## config.mk

```make
export PLATFORM = asap7
export DESIGN_NAME = dm_access_arbiter_flat
export DESIGN_NICKNAME = d
export VERILOG_FILES = /design/src/rtl/dm_access_arbiter_if.sv /design/src/rtl/dm_access_arbiter.sv /design/src/flat_wrapper.sv
export SDC_FILE = /design/constraint.sdc
export NUM_CORES = 1
export LEC_CHECK = 0
export BUFFER_PORTS_ARGS = -buffer_cell BUFx4_ASAP7_75t_R
export CAP_MARGIN = 20
export CELL_PAD_IN_SITES_DETAIL_PLACEMENT = 0
export CELL_PAD_IN_SITES_GLOBAL_PLACEMENT = 2
export CORE_ASPECT_RATIO = 1.75
export CORE_MARGIN = 0.75
export CORE_UTILIZATION = 30
export CORNER = TC
export CTS_BUF_LIST = BUFx4_ASAP7_75t_R
export DETAILED_ROUTE_END_ITERATION = 8
export GPL_TIMING_DRIVEN = 1
export PLACE_DENSITY_LB_ADDON = 0.15
export REMOVE_ABC_BUFFERS = 1
export SLEW_MARGIN = 20
export SYNTH_ARGS = -nofsm -noshare
export SYNTH_HDL_FRONTEND = slang
export SYNTH_SLANG_ARGS = --single-unit
```

## constraint.sdc

```tcl
# times in ps, capacitances in fF
create_clock -name clock -period 370 [get_ports clock]
set_input_delay 37 -clock clock [delete_from_list [all_inputs] [get_ports clock]]
set_output_delay 37 -clock clock [all_outputs]
set_load 5 [all_outputs]
```

## src/rtl/dm_access_arbiter_if.sv

```systemverilog
// Bus bundle for the data-memory access arbiter.
// slave: arbiter side; master: requesters and memory side.
interface dm_access_arbiter_if;
    logic        cpuReq;
    logic        cpuWrite;
    logic [31:0] cpuAddress;
    logic [31:0] cpuWriteData;
    logic [31:0] cpuReadData;
    logic        cpuDone;
    logic        cpuStall;
    logic        dmaReq;
    logic        dmaWrite;
    logic [31:0] dmaAddress;
    logic [31:0] dmaWriteData;
    logic [31:0] dmaReadData;
    logic        dmaDone;
    logic        memEnable;
    logic        memWriteEnabled;
    logic [31:0] memAddress;
    logic [31:0] memWriteInput;
    logic [31:0] memReadResult;

    modport slave (
        input  cpuReq, cpuWrite, cpuAddress, cpuWriteData,
        input  dmaReq, dmaWrite, dmaAddress, dmaWriteData,
        input  memReadResult,
        output cpuReadData, cpuDone, cpuStall,
        output dmaReadData, dmaDone,
        output memEnable, memWriteEnabled,
        output memAddress, memWriteInput
    );

    modport master (
        output cpuReq, cpuWrite, cpuAddress, cpuWriteData,
        output dmaReq, dmaWrite, dmaAddress, dmaWriteData,
        output memReadResult,
        input  cpuReadData, cpuDone, cpuStall,
        input  dmaReadData, dmaDone,
        input  memEnable, memWriteEnabled,
        input  memAddress, memWriteInput
    );
endinterface

```

## src/rtl/dm_access_arbiter.sv

```systemverilog
// Data-memory port arbiter: CPU (MEM stage) vs loader/debug DMA.
// Ports: clock, reset (async high), bus (cpu*/dma* requesters, mem*).
module dm_access_arbiter #(
    parameter int MEM_LATENCY  = 0,
    parameter int STREAK_LIMIT = 4
) (
    input logic                 clock,
    input logic                 reset,
    dm_access_arbiter_if.slave  bus
);

    localparam logic [1:0] IDLE   = 2'd0;
    localparam logic [1:0] ACCESS = 2'd1;
    localparam logic [1:0] WAIT   = 2'd2;
    localparam logic [1:0] DONE   = 2'd3;

    localparam logic [3:0] LIMIT = 4'(STREAK_LIMIT);
    localparam logic [2:0] LAT   = 3'(MEM_LATENCY);

    logic [1:0]  state;
    logic        owner_dma;
    logic        wr_q;
    logic [31:0] addr_q;
    logic [31:0] wdata_q;
    logic [31:0] cpu_rd_q;
    logic [31:0] dma_rd_q;
    logic [2:0]  cnt;
    logic [3:0]  streak;

    logic grant_dma;
    logic grant_cpu;
    logic capture;

    // DMA wins when the CPU is idle or has used up its streak.
    always_comb begin
        grant_dma = bus.dmaReq
                  & (~bus.cpuReq | (streak == LIMIT));
        grant_cpu = ~grant_dma & bus.cpuReq;
        capture   = 1'b0;
        if (state == ACCESS)
            capture = ~wr_q & (LAT == 3'd0);
        else if (state == WAIT)
            capture = (cnt == 3'd1);
    end

    always_ff @(posedge clock or posedge reset) begin
        if (reset) begin
            state     <= IDLE;
            owner_dma <= 1'b0;
            wr_q      <= 1'b0;
            addr_q    <= '0;
            wdata_q   <= '0;
            cpu_rd_q  <= '0;
            dma_rd_q  <= '0;
            cnt       <= '0;
            streak    <= '0;
        end else begin
            unique case (state)
                IDLE: begin
                    if (grant_dma | grant_cpu) begin
                        owner_dma <= grant_dma;
                        wr_q    <= grant_dma ? bus.dmaWrite
                                             : bus.cpuWrite;
                        addr_q  <= grant_dma ? bus.dmaAddress
                                             : bus.cpuAddress;
                        wdata_q <= grant_dma ? bus.dmaWriteData
                                             : bus.cpuWriteData;
                        if (grant_cpu & bus.dmaReq)
                            streak <= (streak == LIMIT) ? streak
                                    : streak + 4'd1;
                        else
                            streak <= '0;
                        state <= ACCESS;
                    end
                end
                ACCESS: begin
                    if (wr_q || LAT == 3'd0) begin
                        state <= DONE;
                    end else begin
                        cnt   <= LAT;
                        state <= WAIT;
                    end
                end
                WAIT: begin
                    cnt <= cnt - 3'd1;
                    if (cnt == 3'd1)
                        state <= DONE;
                end
                DONE: state <= IDLE;
                default: state <= IDLE;
            endcase

            if (capture) begin
                if (owner_dma)
                    dma_rd_q <= bus.memReadResult;
                else
                    cpu_rd_q <= bus.memReadResult;
            end
        end
    end

    assign bus.memEnable       = (state == ACCESS);
    assign bus.memWriteEnabled = (state == ACCESS) & wr_q;
    assign bus.memAddress      = addr_q;
    assign bus.memWriteInput   = wdata_q;
    assign bus.cpuDone         = (state == DONE) & ~owner_dma;
    assign bus.dmaDone         = (state == DONE) & owner_dma;
    assign bus.cpuReadData     = cpu_rd_q;
    assign bus.dmaReadData     = dma_rd_q;
    assign bus.cpuStall        = bus.cpuReq & ~bus.cpuDone;

endmodule

```

## src/flat_wrapper.sv

```systemverilog
// flat-port wrapper written by rule: the top's interface ports become plain ports
module dm_access_arbiter_flat 
#(
    parameter int MEM_LATENCY  = 0,
    parameter int STREAK_LIMIT = 4
)
  (clock, reset, bus_cpuReq, bus_cpuWrite, bus_cpuAddress, bus_cpuWriteData, bus_dmaReq, bus_dmaWrite, bus_dmaAddress, bus_dmaWriteData, bus_memReadResult, bus_cpuReadData, bus_cpuDone, bus_cpuStall, bus_dmaReadData, bus_dmaDone, bus_memEnable, bus_memWriteEnabled, bus_memAddress, bus_memWriteInput);
  dm_access_arbiter_if bus_i ();
  input logic clock;
  input logic reset;
  input wire logic [$bits(bus_i.cpuReq)-1:0] bus_cpuReq;
  input wire logic [$bits(bus_i.cpuWrite)-1:0] bus_cpuWrite;
  input wire logic [$bits(bus_i.cpuAddress)-1:0] bus_cpuAddress;
  input wire logic [$bits(bus_i.cpuWriteData)-1:0] bus_cpuWriteData;
  input wire logic [$bits(bus_i.dmaReq)-1:0] bus_dmaReq;
  input wire logic [$bits(bus_i.dmaWrite)-1:0] bus_dmaWrite;
  input wire logic [$bits(bus_i.dmaAddress)-1:0] bus_dmaAddress;
  input wire logic [$bits(bus_i.dmaWriteData)-1:0] bus_dmaWriteData;
  input wire logic [$bits(bus_i.memReadResult)-1:0] bus_memReadResult;
  output wire logic [$bits(bus_i.cpuReadData)-1:0] bus_cpuReadData;
  output wire logic [$bits(bus_i.cpuDone)-1:0] bus_cpuDone;
  output wire logic [$bits(bus_i.cpuStall)-1:0] bus_cpuStall;
  output wire logic [$bits(bus_i.dmaReadData)-1:0] bus_dmaReadData;
  output wire logic [$bits(bus_i.dmaDone)-1:0] bus_dmaDone;
  output wire logic [$bits(bus_i.memEnable)-1:0] bus_memEnable;
  output wire logic [$bits(bus_i.memWriteEnabled)-1:0] bus_memWriteEnabled;
  output wire logic [$bits(bus_i.memAddress)-1:0] bus_memAddress;
  output wire logic [$bits(bus_i.memWriteInput)-1:0] bus_memWriteInput;
  assign bus_i.cpuReq = bus_cpuReq;
  assign bus_i.cpuWrite = bus_cpuWrite;
  assign bus_i.cpuAddress = bus_cpuAddress;
  assign bus_i.cpuWriteData = bus_cpuWriteData;
  assign bus_i.dmaReq = bus_dmaReq;
  assign bus_i.dmaWrite = bus_dmaWrite;
  assign bus_i.dmaAddress = bus_dmaAddress;
  assign bus_i.dmaWriteData = bus_dmaWriteData;
  assign bus_i.memReadResult = bus_memReadResult;
  assign bus_cpuReadData = bus_i.cpuReadData;
  assign bus_cpuDone = bus_i.cpuDone;
  assign bus_cpuStall = bus_i.cpuStall;
  assign bus_dmaReadData = bus_i.dmaReadData;
  assign bus_dmaDone = bus_i.dmaDone;
  assign bus_memEnable = bus_i.memEnable;
  assign bus_memWriteEnabled = bus_i.memWriteEnabled;
  assign bus_memAddress = bus_i.memAddress;
  assign bus_memWriteInput = bus_i.memWriteInput;
  dm_access_arbiter #(.MEM_LATENCY(MEM_LATENCY), .STREAK_LIMIT(STREAK_LIMIT)) u_core (.clock(clock), .reset(reset), .bus(bus_i));
endmodule
```

==> flow_metrics.py, run 1 <==
metrics = {
    "clock_network": {
        "cts-root-buf": "BUFx4",
        "cts_tree": "done",
        "cts_sinks": 139,
        "clock_latency_ps": 77,
        "clockBufferDepth": 2,
        "cts_resized": 0,
        "path_clk_slew_ps": 23,
        "numCtsBuffers": 17,
        "htreeDepth": 4,
    },
    "timing": {
        "finalHoldViolations": 0,
        "min_period_over_period_pct": 87.0,
        "tightest_slew_ps": 160,
        "drv_slew": 0,
        "rsz0062_at_grt": "no",
        "skew_ps": 5.01,
        "finalCriticalPeriod_ps": 322,
        "max_slew_margin_pct": 49.9,
        "finalWorstSetupSlack_ps": 48.0,
        "clock.fmax_ghz": 3.11,
        "setup-violations-final": 0,
    },
    "power_and_ir_drop": {
        "seqPwrFrac_pct": 31.9,
        "p_total_uw": 2760,
        "netSwitchingFraction_pct": 40.7,
        "p_sw_uw": 1120,
        "power_frac_comb_pct": 58.6,
        "ir_drop_mv": 4.12,
        "pwr_density_cell_nw_per_um2": 18400,
        "power.leakage_uw": 0.113,
        "clkPwrFrac_pct": 9.5,
        "p_int_uw": 1640,
    },
    "place": {
        "place.gp.congestion": 0.555,
        "dp_hpwl_mm": 2.03,
        "portBuffers": 298,
        "pre_cts_ws_ps": 58.8,
    },
    "critical_path": {
        "reg2regPathDepth": 6,
        "cp_top_family": "compound AO/OA/AOI/OAI gates",
        "crit_buf_inv": 2,
        "reg2reg_slack_ps": 48,
        "path_max_fanout": 66,
        "cp-end-kind": "flop",
        "critPathMaxStageDelay_ps": 80,
        "cp.arrival_ps": 394,
        "r2r-start": "u_core.streak[0]",
        "path_class": "flop to flop",
        "cp_slowest_cell": "DFFASRHQNx1",
        "required_ps": 442,
        "worstReg2RegEnd": "u_core.bus.memWriteInput[15]",
        "crit_chain": "NAND2x1 > OA31x2 > NOR3x2 > BUFx10 > AO222x2 > BUFx2",
        "crit_path_start_kind": "flop",
    },
    "floorplan": {
        "start_util_pct": 30.5,
        "dieArea_um2": 382,
        "dieWidth_um": 15.1,
        "ios": 299,
        "core-area_um2": 318,
        "die_h_um": 25.3,
        "num_rows": 87,
    },
    "detailed_routing": {
        "drt_wl_total_mm": 2.78,
        "routedWlPerCell_um": 2.02,
        "drt_drc_violations_left": 0,
        "first_pass_iters": 4,
        "final_antenna_net_count": 0,
        "vias_per_cell": 5.98,
        "num_vias": 8200,
        "drt_iter0_drc": 162,
    },
    "flow_run": {
        "maxCapViolCount": 0,
    },
    "cells_and_area": {
        "areaGrowthSynthToFinish_pct": 54.1,
        "nets": 1351,
        "antennaDiodeCount": 0,
        "final.fill_count": 1690,
        "drive_above_1_share_pct": 55.0,
    },
    "synthesis": {
        "netlist_top_cells_area": "DFFASRHQNx1, AO222x2, OA211x2, AOI21x1, INVx1",
        "yosys_warnings": 1,
        "synthCells": 595,
        "synth_top_area_share_pct": 54.2,
        "yosysSeqAreaShare_pct": 54.2,
        "synth_seq_cells": 139,
        "syn_area_per_cell_um2": 0.163,
        "yosysTopAreaCell": "DFFASRHQNx1",
        "synth.distinct_cells": 29,
        "synth_area_um2": 97.1,
    },
    "grt": {
        "grt_overflow": 0,
        "grt_pass1_vias": 8009,
        "grt.total_usage_pct": 9.02,
        "grt_max_degree": 70,
        "grt_pass1_wl_mm": 4.29,
    },
    "worst_hold_path": {
        "min_delay_path_depth": 4,
        "hp-class": "primary input to flop",
        "hp-start": "bus_memReadResult[14]",
        "worstHoldEndpoint": "u_core.bus.dmaReadData[14]",
    },
    "run_status": {
        "status": "finished clean",
    },
}
## cell type report
type                       count  area [µm²]  area share (%)
multi-input combinational    233        30.9            20.6
inverter                     174        7.68            5.13
clock buffer                  19        1.94            1.30
clock inverter                13       0.787           0.526
tie                          139        6.08            4.06
sequential                   139        52.7            35.2
timing repair buffer         481        44.6            29.8
tap                          174        5.07            3.39
## state kept, by name (all words and copies together) (netlist names)
register and flops:
u_core.bus.cpuReadData 32, u_core.bus.dmaReadData 32, u_core.bus.memAddress 32, u_core.bus.memWriteInput 32
u_core.streak 4, u_core.cnt 3, u_core.state 2, u_core.owner_dma 1
u_core.wr_q 1
## worst max-delay path by stage
stage / cells past startpoint / startpoint / to / slack (ps)
final: 6 / u_core.streak[0] / u_core.bus.memWriteInput[15] / 48
after global routing: 4 / u_core.owner_dma / bus_cpuStall / 34
after CTS: 4 / u_core.owner_dma / bus_cpuStall / 47
after detailed placement: 5 / u_core.state[1] / u_core.bus.cpuReadData[12] / 59
after global placement: 5 / u_core.state[1] / u_core.bus.cpuReadData[12] / 62
after floorplan: 4 / u_core.state[0] / u_core.bus.cpuReadData[0] / -109
## worst min-delay path, cell delays in order
cell	delay, ps
BUFx4	22
INVx1	9
OA211x2	23
AOI21x1	8
## through the flow
stage               cells  setup TNS, ps  area (µm²)  hold slack (ps)  utilization (%)
floorplan             685         -15390        97.3             47.1                -
global placement     1176              0         135             57.8             42.4
detailed placement   1176              0         135             57.9             42.4
CTS                  1342              0         148            0.137             46.3
global route         1372              0         150            0.325             47.0
finish               1372              0         150             6.39             47.0
## metal layers
| metal | wire length, µm | vias up | GRT usage, % |
|---|---|---|---|
| M7 | 0 | - | 0 |
| M6 | 0 | 0 | 0 |
| M5 | 73 | 0 | 2.60 |
| M4 | 405 | 84 | 6.48 |
| M3 | 1280 | 538 | 16.9 |
| M2 | 1010 | 4473 | 18.8 |
| M1 | - | 3105 | - |
## synth_stat cells, drive strengths merged
| cell | instances |
|---|---|
| AO222 | 65 |
| NOR3 | 1 |
| OA21 | 1 |
| OR3 | 3 |
| OA31 | 1 |
| BUF | 48 |
| NAND2 | 2 |
| DFFASRHQN | 139 |
| TIEHI | 1 |
| INV | 174 |
| AND5 | 3 |
| XNOR2 | 3 |
| AO32 | 1 |
| OAI21 | 2 |
| OA211 | 66 |
| AND3 | 5 |
| NOR2 | 4 |
| AND4 | 2 |
| AO21 | 5 |
| AOI21 | 65 |
| OR2 | 1 |
| AND2 | 3 |
## power by group through the flow
stage / Clock (µW) / Combinational [µW] / Sequential, µW
CTS: 269 / 1630 / 883
global placement: 0 / 1470 / 895
floorplan: 0 / 956 / 886
finish: 262 / 1620 / 881
global route: 283 / 1690 / 895
detailed placement: 0 / 1480 / 897
## cells by family after synthesis
family	synth area share [%]
simple gates	2.69
compound gates	28.6
other cells	0.0450
xor+xnor	0.495
flops	54.2
buf+inv	13.9
## layout by cell type, fill, tap and decap left out, types with 2 or more instances in the layout
| cell | n |
|---|---|
| AND2x2 | 3 |
| AOI21x1 | 65 |
| BUFx3 | 10 |
| AND3x1 | 5 |
| TIEHIx1 | 139 |
| DFFASRHQNx1 | 139 |
| AO21x1 | 5 |
| AND5x1 | 2 |
| BUFx4 | 317 |
| NAND2x1 | 2 |
| XNOR2x2 | 3 |
| OR3x1 | 2 |
| INVx3 | 2 |
| AO222x2 | 65 |
| INVx1 | 171 |
| NOR2x1 | 4 |
| OA211x2 | 66 |
| OAI21x1 | 2 |
| BUFx6f | 8 |
| INVx2 | 13 |
| AND4x1 | 2 |
| BUFx2 | 164 |
## timing repair
item,in CTS,in global routing
setup buffers,0,0
hold buffers,134,30
endpoints found under the hold margin,117,47
endpoints found under the setup margin,0,0
Note: power is estimated with default switching activity, not from simulation.
==> inputs of run 2 (changes only) <==
--- a/config.mk
+++ b/config.mk
@@ -7,9 +7,6 @@
 export LEC_CHECK = 0
 export BUFFER_PORTS_ARGS = -buffer_cell BUFx4_ASAP7_75t_R
 export CAP_MARGIN = 20
-export CELL_PAD_IN_SITES_DETAIL_PLACEMENT = 0
-export CELL_PAD_IN_SITES_GLOBAL_PLACEMENT = 2
-export CORE_ASPECT_RATIO = 1.75
 export CORE_MARGIN = 0.75
 export CORE_UTILIZATION = 30
 export CORNER = TC
@@ -18,6 +15,7 @@
 export GPL_TIMING_DRIVEN = 1
 export PLACE_DENSITY_LB_ADDON = 0.15
 export REMOVE_ABC_BUFFERS = 1
+export SETUP_SLACK_MARGIN = 10.0
 export SLEW_MARGIN = 20
 export SYNTH_ARGS = -nofsm -noshare
 export SYNTH_HDL_FRONTEND = slang
==> flow_metrics.py, run 2 (synthesized netlist as in run 1, its figures left out) <==
metrics = {
    "timing": {
        "finalWorstSetupSlack_ps": 9.90,
        "tightest_slew_ps": 176,
        "finalCriticalPeriod_ps": 360,
        "max_slew_margin_pct": 44.9,
        "clock.fmax_ghz": 2.78,
        "skew_ps": 5.87,
        "drv_slew": 0,
        "finalHoldViolations": 0,
        "min_period_over_period_pct": 97.3,
        "rsz0062_at_grt": "no",
        "timing.hold.ws_ps": 5.32,
        "setup-violations-final": 0,
    },
    "clock_network": {
        "cts_sinks": 139,
        "htreeDepth": 4,
        "cts_tree": "done",
        "cts-root-buf": "BUFx4",
        "numCtsBuffers": 17,
        "clockBufferDepth": 2,
        "cts_resized": 0,
        "clock_latency_ps": 76,
        "path_clk_slew_ps": 27,
    },
    "detailed_routing": {
        "final_antenna_net_count": 0,
        "num_vias": 8153,
        "first_pass_iters": 4,
        "drt_drc_violations_left": 0,
        "routedWlPerCell_um": 2.03,
        "drt_iter0_drc": 184,
        "drt_wl_total_mm": 2.66,
        "vias_per_cell": 6.20,
    },
    "critical_path": {
        "path_class": "flop to flop",
        "crit_path_start_kind": "flop",
        "path_max_fanout": 66,
        "required_ps": 440,
        "cp.arrival_ps": 430,
        "cp-end-kind": "flop",
    },
    "floorplan": {
        "num_rows": 66,
        "core-area_um2": 320,
        "dieWidth_um": 19.5,
        "dieArea_um2": 380,
        "start_util_pct": 30.3,
        "ios": 299,
        "die_h_um": 19.5,
    },
    "place": {
        "pre_cts_ws_ps": 53.7,
        "dp_hpwl_mm": 1.89,
        "place.gp.congestion": 0.574,
        "portBuffers": 298,
    },
    "power_and_ir_drop": {
        "power.leakage_uw": 0.112,
        "ir_drop_mv": 4.52,
        "pwr_density_cell_nw_per_um2": 18800,
    },
    "grt": {
        "grt_pass1_vias": 7852,
        "grt_overflow": 0,
        "grt_max_degree": 67,
        "grt_pass1_wl_mm": 4.16,
        "grt.total_usage_pct": 8.58,
    },
    "cells_and_area": {
        "layout_commonest_cell": "BUFx4",
        "final_cell_mix": "BUFx4, INVx1, BUFx2, DFFASRHQNx1, TIEHIx1",
        "nets": 1335,
        "antennaDiodeCount": 0,
        "areaGrowthSynthToFinish_pct": 51.6,
        "utilization_pct": 46.0,
        "drive_above_1_share_pct": 54.4,
        "final.fill_count": 1648,
    },
    "flow_run": {
        "maxCapViolCount": 0,
    },
    "run_status": {
        "status": "finished clean",
    },
    "worst_hold_path": {
        "hp-class": "primary input to flop",
    },
}
run 2: cell count changes in the layout (fill, tap and decap cells not counted):
cell and change:
INVx5 +2, INVx2 -6, INVx3 +2, BUFx3 +4, INVx4 +2, BUFx2 -16, BUFx6f -4
run 2: report_power, final:
group | internal (µW) | leakage, µW | switching [µW]
Combinational | 782 | 0.0837 | 832
Sequential | 755 | 0.0250 | 123
Clock | 105 | 0.00329 | 173
Total | 1640 | 0.112 | 1130
run 2: critical path, stage by stage, from the launching register on:
cell and delay [ps]:
DFFASRHQNx1 78, INVx2 24, OR3x2 45, NOR3x2 25, BUFx6f 31, AO222x2 75, BUFx2 21
run 2: per-layer routing:
metal,GRT usage (%),wire (µm),vias to the layer above
M5,2.23,86,2
M2,19.1,1020,4416
M3,15.1,1150,543
M1,-,-,3073
M7,0,0,-
M6,0,0,0
M4,6.24,404,119
run 2: area by class of cell:
class	count	area [µm²]	area share, %
sequential	139	52.7	35.8
tap	132	3.85	2.61
multi-input combinational	233	30.9	20.9
timing repair buffer	465	43.2	29.3
tie	139	6.08	4.13
clock inverter	13	0.962	0.653
clock buffer	19	1.94	1.32
inverter	174	7.68	5.22
run 2: repair_timing:
action | in CTS | in global routing
setup buffers | 0 | 4
endpoints found under the hold margin | 106 | 23
endpoints found under the setup margin | 0 | 22
hold buffers | 132 | 16
run 2: through the flow:
step	total power, µW	cell area, µm²	instances	setup TNS (ps)
global route	2880	147	1314	0
detailed placement	2360	133	1130	0
floorplan	1840	97.3	685	-15390
global placement	2350	133	1130	0
CTS	2770	146	1294	0
finish	2770	147	1314	0
run 2: final timing paths:
path	cells past startpoint	end	startpoint	slack [ps]
setup reg to reg	6	u_core.bus.memWriteInput[17]	u_core.state[1]	10
setup / recovery	6	u_core.bus.memWriteInput[17]	u_core.state[1]	10
min in group asynchronous	4	u_core.bus.memWriteInput[6]	reset	17
max in group asynchronous	5	u_core.bus.cpuReadData[11]	reset	225
hold / removal	4	u_core.bus.dmaReadData[29]	bus_memReadResult[29]	5
hold reg to reg	1	u_core.bus.dmaReadData[0]	u_core.bus.dmaReadData[0]	56
==> inputs of run 3 (changes only) <==
--- a/config.mk
+++ b/config.mk
@@ -12,7 +12,7 @@
 export CORNER = TC
 export CTS_BUF_LIST = BUFx4_ASAP7_75t_R
 export DETAILED_ROUTE_END_ITERATION = 8
-export GPL_TIMING_DRIVEN = 1
+export GPL_TIMING_DRIVEN = 0
 export PLACE_DENSITY_LB_ADDON = 0.15
 export REMOVE_ABC_BUFFERS = 1
 export SETUP_SLACK_MARGIN = 10.0
==> flow_metrics.py, run 3 (synthesized netlist as in run 1, its figures left out) <==
metrics = {
    "detailed_routing": {
        "drt_wl_total_mm": 2.83,
        "final_antenna_net_count": 0,
        "first_pass_iters": 4,
        "vias_per_cell": 6.30,
        "num_vias": 8429,
        "routedWlPerCell_um": 2.11,
        "drt_iter0_drc": 173,
        "drt_drc_violations_left": 0,
    },
    "worst_hold_path": {
        "hp-start": "bus_memReadResult[0]",
        "hp-class": "primary input to flop",
    },
    "flow_run": {
        "maxCapViolCount": 0,
    },
    "clock_network": {
        "cts_sinks": 139,
        "clock_latency_ps": 76,
        "htreeDepth": 4,
        "numCtsBuffers": 17,
        "cts-root-buf": "BUFx4",
        "cts_tree": "done",
        "path_clk_slew_ps": 26,
        "clockBufferDepth": 2,
    },
    "power_and_ir_drop": {
        "pwr_density_cell_nw_per_um2": 18000,
        "p_total_uw": 2730,
        "ir_drop_mv": 3.40,
        "clkPwrFrac_pct": 10.2,
        "p_sw_uw": 1130,
        "power_frac_comb_pct": 57.7,
        "p_int_uw": 1600,
        "seqPwrFrac_pct": 32.2,
        "power.leakage_uw": 0.120,
        "netSwitchingFraction_pct": 41.4,
    },
    "critical_path": {
        "cp_top_family": "compound AO/OA/AOI/OAI gates",
        "path_class": "flop to flop",
        "cp.arrival_ps": 412,
        "startpoint": "u_core.state[0]",
        "cp_slowest_cell": "DFFASRHQNx1",
        "crit_chain": "BUFx3 > OA211x2 > OA21x2 > BUFx12 > BUFx12f > AO222x2",
        "path_max_fanout": 26,
        "crit_buf_inv": 3,
        "r2r-start": "u_core.state[0]",
        "required_ps": 438,
        "critPathMaxStageDelay_ps": 69,
        "cp-end-kind": "flop",
        "crit_path_start_kind": "flop",
    },
    "place": {
        "placed_area_um2": 136,
        "place.gp.congestion": 0.564,
        "dp_hpwl_mm": 1.95,
        "portBuffers": 298,
    },
    "timing": {
        "drv_slew": 0,
        "skew_ps": 5.56,
        "rsz0062_at_grt": "no",
        "tightest_slew_ps": 206,
        "max_slew_margin_pct": 35.6,
        "fin_setup_tns_ps": 0,
        "clock.fmax_ghz": 2.90,
        "setup-violations-final": 0,
        "min_period_over_period_pct": 93.2,
        "finalHoldViolations": 0,
        "finalCriticalPeriod_ps": 345,
    },
    "grt": {
        "grt_max_degree": 66,
        "grt_pass1_vias": 7952,
        "grt_pass1_wl_mm": 4.31,
        "grt.total_usage_pct": 8.96,
        "grt_overflow": 0,
    },
    "run_status": {
        "status": "finished clean",
    },
    "cells_and_area": {
        "final_cell_mix": "BUFx4, INVx1, BUFx2, DFFASRHQNx1, TIEHIx1",
        "final.fill_count": 1610,
        "layout_commonest_cell": "BUFx4",
        "utilization_pct": 47.4,
        "register_area_um2": 52.7,
        "areaGrowthSynthToFinish_pct": 56.3,
        "fin_area_um2": 152,
        "antennaDiodeCount": 0,
        "drive_above_1_share_pct": 55.2,
        "nets": 1359,
        "multi_input_area_um2": 31.1,
    },
    "floorplan": {
        "num_rows": 66,
        "die_h_um": 19.5,
        "core-area_um2": 320,
        "dieArea_um2": 380,
        "ios": 299,
        "start_util_pct": 30.3,
        "dieWidth_um": 19.5,
    },
}
[run 3: cell type report]
class                   count  share of cell area, %
flip-flops and latches    139                   34.7
tie cells                 139                   4.01
well taps                 132                   2.54
clock buffers              18                   1.21
multi-input cells         235                   20.5
inverters                 174                   5.06
clock inverters            13                  0.663
repair buffers            487                   31.3
[run 3: timing repair]
action,4_1_cts,5_1_grt
endpoints found under the hold margin,89,29
endpoints found under the setup margin,64,13
hold buffers,136,22
gates resized for setup,1,0
gates cloned,2,0
setup buffers,4,3
[run 3: power by group through the flow]
stage | clock, µW | combinational (µW) | sequential (µW)
6_report | 277 | 1570 | 878
5_1_grt | 298 | 1640 | 891
4_1_cts | 284 | 1570 | 882
3_5_place_dp | 0 | 1520 | 896
3_3_place_gp | 0 | 1450 | 907
2_1_floorplan | 0 | 956 | 886
[run 3: final timing paths]
check,slack (ps),cells after the start,to
max,25,6,u_core.bus.memAddress[0]
min,5,4,u_core.bus.dmaReadData[0]
max reg2reg,25,6,u_core.bus.memAddress[0]
min reg2reg,56,1,u_core.bus.cpuReadData[0]
max in group asynchronous,242,6,u_core.cnt[2]
min in group asynchronous,12,4,u_core.bus.memWriteInput[1]
[run 3: routing by layer]
layer | routed length, µm | vias to the layer above | track usage [%] | share of wire (%)
M1 | - | 3128 | - | -
M2 | 1150 | 4594 | 21.0 | 41
M3 | 1240 | 589 | 15.8 | 44
M4 | 360 | 118 | 5.41 | 13
M5 | 85 | 0 | 2.26 | 3.0
M6 | 0 | 0 | 0 | 0
M7 | 0 | - | 0 | 0
[run 3: worst min-delay path: stages]
cell     delay, ps
BUFx4           22
INVx1            9
OA211x2         23
AOI21x1          8
[run 3: metrics by stage]
stage	setup WS (ps)	hold slack (ps)	instances
after floorplan	-109	47.1	685
after global placement	-259	57.4	1115
after detailed placement	-73.9	57.9	1137
after CTS	11.1	0.296	1310
after global routing	17.7	0.0516	1337
final	25.1	5.37	1337
